[src/rtl/serial_add_pkg.sv]
// Shared types and constants for the round-robin serial-add scheduler.
package serial_add_pkg;

    typedef enum logic [1:0] {IDLE, ADD, DONE} state_t;

    localparam int DEF_NREQ  = 2;
    localparam int DEF_WIDTH = 4;

    function automatic int clog2(input int v);
        int r;
        r = 0;
        while ((1 << r) < v) r++;
        return r;
    endfunction

endpackage

[src/rtl/serial_add_rr_arbiter.sv]
// Combinational round-robin pick: first requester above 'last', wrapping to the lowest.
module serial_add_rr_arbiter
    import serial_add_pkg::*;
#(
    parameter int NREQ = DEF_NREQ,
    parameter int IDW  = 1
) (
    input  logic [NREQ-1:0] req,
    input  logic [IDW-1:0]  last,
    output logic [NREQ-1:0] gnt,
    output logic [IDW-1:0]  idx,
    output logic            any
);

    logic [NREQ-1:0] hi;
    logic [NREQ-1:0] masked;
    logic [NREQ-1:0] sel;

    // Requesters above the pointer win; if none of them is asking, wrap to the full set.
    always_comb begin
        hi  = '0;
        gnt = '0;
        idx = '0;
        for (int i = 0; i < NREQ; i++) hi[i] = (IDW'(i) > last);
        masked = req & hi;
        sel    = (|masked) ? masked : req;
        for (int i = NREQ - 1; i >= 0; i--) if (sel[i]) idx = IDW'(i);
        for (int i = 0; i < NREQ; i++) gnt[i] = sel[i] && (IDW'(i) == idx);
    end

    assign any = |req;

endmodule

[src/rtl/serial_add_scheduler.sv]
// Shares one LSB-first bit-serial adder among NREQ requesters with round-robin arbitration.
module serial_add_scheduler
    import serial_add_pkg::*;
#(
    parameter int NREQ  = DEF_NREQ,
    parameter int WIDTH = DEF_WIDTH,
    parameter int IDW   = (clog2(NREQ) < 1) ? 1 : clog2(NREQ)
) (
    input  logic                        clk,
    input  logic                        rst,
    input  logic [NREQ-1:0]             req_valid,
    output logic [NREQ-1:0]             req_ready,
    input  logic [NREQ*WIDTH-1:0]       req_a,
    input  logic [NREQ*WIDTH-1:0]       req_b,
    input  logic [NREQ-1:0]             req_cin,
    output logic                        resp_valid,
    input  logic                        resp_ready,
    output logic [IDW-1:0]              resp_id,
    output logic [WIDTH-1:0]            resp_sum,
    output logic                        resp_cout,
    output logic                        busy,
    output logic [clog2(WIDTH+1)-1:0]   bit_count
);

    localparam int CW = clog2(WIDTH + 1);

    state_t           state;
    logic [WIDTH-1:0] a_sh, b_sh, sum_sh, sum_nx;
    logic [WIDTH-1:0] a_sel, b_sel;
    logic             c, cout, cin_sel, sbit, maj;
    logic [IDW-1:0]   id, last_grant, gidx;
    logic [NREQ-1:0]  gnt;
    logic             any;

    serial_add_rr_arbiter #(.NREQ(NREQ), .IDW(IDW)) u_arb (
        .req  (req_valid),
        .last (last_grant),
        .gnt  (gnt),
        .idx  (gidx),
        .any  (any)
    );

    always_comb begin
        a_sel = '0;
        b_sel = '0;
        for (int i = 0; i < NREQ; i++) begin
            if (gnt[i]) begin
                a_sel = req_a[i*WIDTH +: WIDTH];
                b_sel = req_b[i*WIDTH +: WIDTH];
            end
        end
        cin_sel = |(req_cin & gnt);
        sbit    = a_sh[0] ^ b_sh[0] ^ c;
        maj     = (a_sh[0] & b_sh[0]) | (a_sh[0] & c) | (b_sh[0] & c);
        sum_nx  = sum_sh >> 1;
        sum_nx[WIDTH-1] = sbit;
    end

    always_ff @(posedge clk or negedge rst) begin
        if (!rst) begin
            state      <= IDLE;
            a_sh       <= '0;
            b_sh       <= '0;
            sum_sh     <= '0;
            c          <= 1'b0;
            cout       <= 1'b0;
            id         <= '0;
            last_grant <= IDW'(NREQ - 1);
            bit_count  <= '0;
        end else begin
            case (state)
                IDLE: if (any) begin
                    a_sh       <= a_sel;
                    b_sh       <= b_sel;
                    c          <= cin_sel;
                    id         <= gidx;
                    last_grant <= gidx;
                    bit_count  <= '0;
                    state      <= ADD;
                end
                ADD: begin
                    a_sh      <= a_sh >> 1;
                    b_sh      <= b_sh >> 1;
                    sum_sh    <= sum_nx;
                    c         <= maj;
                    bit_count <= bit_count + 1'b1;
                    if (bit_count == CW'(WIDTH - 1)) begin
                        cout  <= maj;
                        state <= DONE;
                    end
                end
                DONE: if (resp_ready) begin
                    bit_count <= '0;
                    state     <= IDLE;
                end
                default: state <= IDLE;
            endcase
        end
    end

    // Gated by rst so no requester sees an acceptance strobe while held in reset.
    assign req_ready  = (rst && state == IDLE) ? gnt : '0;
    assign resp_valid = (state == DONE);
    assign busy       = (state != IDLE);
    assign resp_sum   = sum_sh;
    assign resp_cout  = cout;
    assign resp_id    = id;

endmodule

[config.mk]
export PLATFORM = ihp-sg13g2
export DESIGN_NAME = serial_add_scheduler
export DESIGN_NICKNAME = d
export VERILOG_FILES = /design/src/rtl/serial_add_pkg.sv /design/src/rtl/serial_add_rr_arbiter.sv /design/src/rtl/serial_add_scheduler.sv
export SDC_FILE = /design/constraint.sdc
export NUM_CORES = 1
export LEC_CHECK = 0
export BUFFER_PORTS_ARGS = -buffer_cell sg13g2_buf_2
export CORE_ASPECT_RATIO = 0.7
export CORE_MARGIN = 20
export CORE_UTILIZATION = 36
export DETAILED_ROUTE_END_ITERATION = 16
export GPL_ROUTABILITY_DRIVEN = 0
export SKIP_LAST_GASP = 1
export SLEW_MARGIN = 0
export SYNTH_ARGS = -nofsm -noshare
export SYNTH_HDL_FRONTEND = slang
export SYNTH_SLANG_ARGS = --single-unit
export TNS_END_PERCENT = 50
[constraint.sdc]
create_clock -name clk -period 1.1 [get_ports clk]
set_input_delay 0.055 -clock clk [delete_from_list [all_inputs] [get_ports clk]]
set_output_delay 0.055 -clock clk [all_outputs]
set_load 0.02 [all_outputs]
==> summary.md <==
| Metric | Value |
|---|---|
| Status | `finished clean` |
| Initial antenna violation count | `0` |
| Worst Path Required | `1.16 ns` |
| NumNets Final | `179` |
| DR WL/cell | `25.5 um` |
| Period utilisation layout | `86.7%` |
| Max Cap Viol | `0` |
| Setup Viol. Count Final | `0` |
| Arr. time, crit path | `1.01 ns` |
| Layout area overhead | `18.3%` |
| Post-Syn Nets | `133` |
| RSZ-0062 raised after global routing | `no` |
| Syn Inst Count | `110` |
| Cell Rows | `15` |
| WL final | `4010 um` |
| Ant diodes | `0` |
| Max transition margin | `90.7%` |
| Synth top cells by count | `dfrbpq_1, o21ai_1, nand2_1` |
| Startpoint Class | `register` |
| HP Class | `in2reg` |
| Estimated wirelength of the detail-placed design | `approximately 3300 um` |
| Vias per cell | `6.01` |
| Share of cells above drive strength 1 | `roughly 30%` |
| Final Hold Slack | `around 0.035 ns` |
| H-Tree Depth | `2` |
| NetSw | `0.941 mW` |
| Post-Syn Area | `2000 um^2` |
| Internal Pwr Total | `between 2 and 2.5 mW` |
| Grt ovf | `0` |
| Total die area | `~13000 um^2` |
| Power density over the cells | `1330 nW/um^2` |
| Critical path class | `reg2reg` |
| Synth Warn # | `1` |
| Setup tns final | `0 ns` |
| Placed Cells incl. Taps | `149` |
| Clk slew on worst S/H paths | `0.04 ns` |
| Count of different cell masters after synthesis | `25` |
| 1st-pass router iterations | `4` |
| # hold bufs at CTS | `0` |
| Ys flop type | `dfrbpq_1` |
| Critical Path End Type | `register` |
| Clock Latency Late Sink | `0.19 ns` |
| Antenna Nets Post-Route | `0` |
| CP max stage cell | `dfrbpq_1` |
| Top cell type's share of synthesized area | `51.5%` |
| DRT iter0 DRCs | `48` |
| Sink Count | `21` |
| Avg Inst Size Synth | `18.1 um^2` |
| Vias | `943` |
| Critical Path Fanout Max | `8` |
| Worst-margin pin slew | `0.233 ns` |
| Port Buffers | `35` |
| CTS Buf Count | `5` |
| Min cycle time layout | `0.953 ns` |
| Synth area leaders | `dfrbpq_1, o21ai_1, nand2_1` |
| Worst Skew | `0.00435 ns` |
| Die width | `around 130 um` |
| Synth Register Bits | `21` |
| Leakage | `about 180 nW` |
| Num ports | `36` |
| Final Max Slew Viols | `0` |
| CTS max path bufs | `2` |
| Initial Utilization | `~40%` |
| Die Y | `102 um` |
| Vias in the first global route | `between 900 and 1k` |
| DRC | `0` |
| Max-fanout violation count | `0` |
| Register area share after synthesis | `between 50% and 60%` |
| CTS tree | `done` |
| Leading area contributor after synthesis | `dfrbpq_1` |
| Core ar. | `5030 um^2` |
| Slowest stage delay, CP | `0.25 ns` |
| Fmax | `1050 MHz` |
| First-pass GRT wire length | `~6300 um` |
| Seq pwr share | `54.8%` |
| FILL cells | `about 320` |
| GRT Util Overall | `4.26%` |
| Largest net degree at the start of global routing | `9` |
| Hold Fails Final Rpt | `0` |
| Sw Share | `29.9%` |
| Tap cells | `0` |
| CP cell instances | `nor3_2 > or2_1 > buf_2 > nand2_1 > o21ai_1` |
| Clock Power Share | `10.9%` |
| Comb power frac | `34.3%` |
| Clk Tree Root Cell | `buf_4` |
| Maximum vdd drop | `8.16 mV` |
| Final Instance Count excl. Fillers | `157` |
timing repair:
item,in CTS,in global routing
endpoints found under the setup margin,0,4
setup buffers,0,0
gates resized for setup,0,1
cell usage in the layout (no fill, tap or decap), drive strengths merged:
master  synthesis  layout
or2             1       1
a221oi          8       8
and3            2       2
xnor2           3       3
dfrbpq         21      21
a21oi           3       3
and2            1       1
nand3           2       2
xor2            1       1
o21ai          21      21
nand2          18      18
nor3            2       2
nor2            7       7
a21o            1       1
inv             4       7
nand2b          1       1
buf             5      49
a22oi           4       4
mux2            5       5
final timing paths:
| path | from | endpoint | slack (ns) | depth (start not counted) |
|---|---|---|---|---|
| min in group asynchronous | rst | b_sh[1] | 0.08 | 1 |
| hold / removal | resp_ready | state[1] | 0.04 | 2 |
| setup reg to reg | state[0] | a_sh[0] | 0.15 | 5 |
| max in group asynchronous | rst | bit_count[2] | 0.72 | 2 |
| hold reg to reg | a_sh[1] | a_sh[1] | 0.29 | 2 |
| setup / recovery | state[0] | a_sh[0] | 0.15 | 5 |
final cells by class:
class	instances	area, um^2	share of cell area (%)
Clock buffer	5	72.6	3.07
Clock inverter	3	16.3	0.692
Inverter	4	23.6	0.999
Multi-Input combinational cell	80	835	35.4
Sequential cell	21	1030	43.6
Timing Repair Buffer	44	385	16.3
worst max-delay path: cells and delay by family, from the launching register on:
kind | cells | cell delay, ns
and+or+nand+nor | 3 | 0.37
DFF | 1 | 0.25
buffers and inverters | 1 | 0.16
AOI/OAI and AO/OA | 1 | 0.04
sequential cells by signal, summed over array words and instances, names as in the netlist:
signal,count
a_sh,4
b_sh,4
resp_sum,4
bit_count,3
state,2
c,1
last_grant,1
resp_cout,1
resp_id,1
routing by layer:
metal   up-vias  track usage (%)  wire length, um
Metal4        0                0               57
Metal2      424             9.80             1940
Metal5        -                0                0
Metal1      505                -                -
Metal3       14             7.46             2020
through the flow:
stage | power [mW] | worst slack (ns) | instance area [um^2] | utilization (%)
4_1_cts | 3.18 | 0.0883 | 2360 | 46.8
3_5_place_dp | 2.83 | 0.100 | 2270 | 45.1
6_report | 3.15 | 0.147 | 2360 | 46.9
5_1_grt | 3.36 | 0.0541 | 2360 | 46.9
3_3_place_gp | 2.80 | 0.172 | 2270 | 45.1
2_1_floorplan | 2.60 | 0.299 | 2000 | -
kinds of logic after synthesis:
family	count (synthesis)	synth area share, %
flops	21	51.5
compound gates	37	19.8
buf+inv	9	6.64
xor+xnor	4	2.91
simple gates	34	14.5
mux	5	4.64
power by group through the flow:
stage | Sequential (mW) | Combinational [mW] | Clock (mW)
after global placement | 1.73 | 1.07 | 0
final | 1.73 | 1.08 | 0.344
after floorplan | 1.77 | 0.827 | 0
after detailed placement | 1.74 | 1.09 | 0
after global routing | 1.76 | 1.22 | 0.386
after CTS | 1.73 | 1.09 | 0.356
Power figures use the tool's default switching activity.
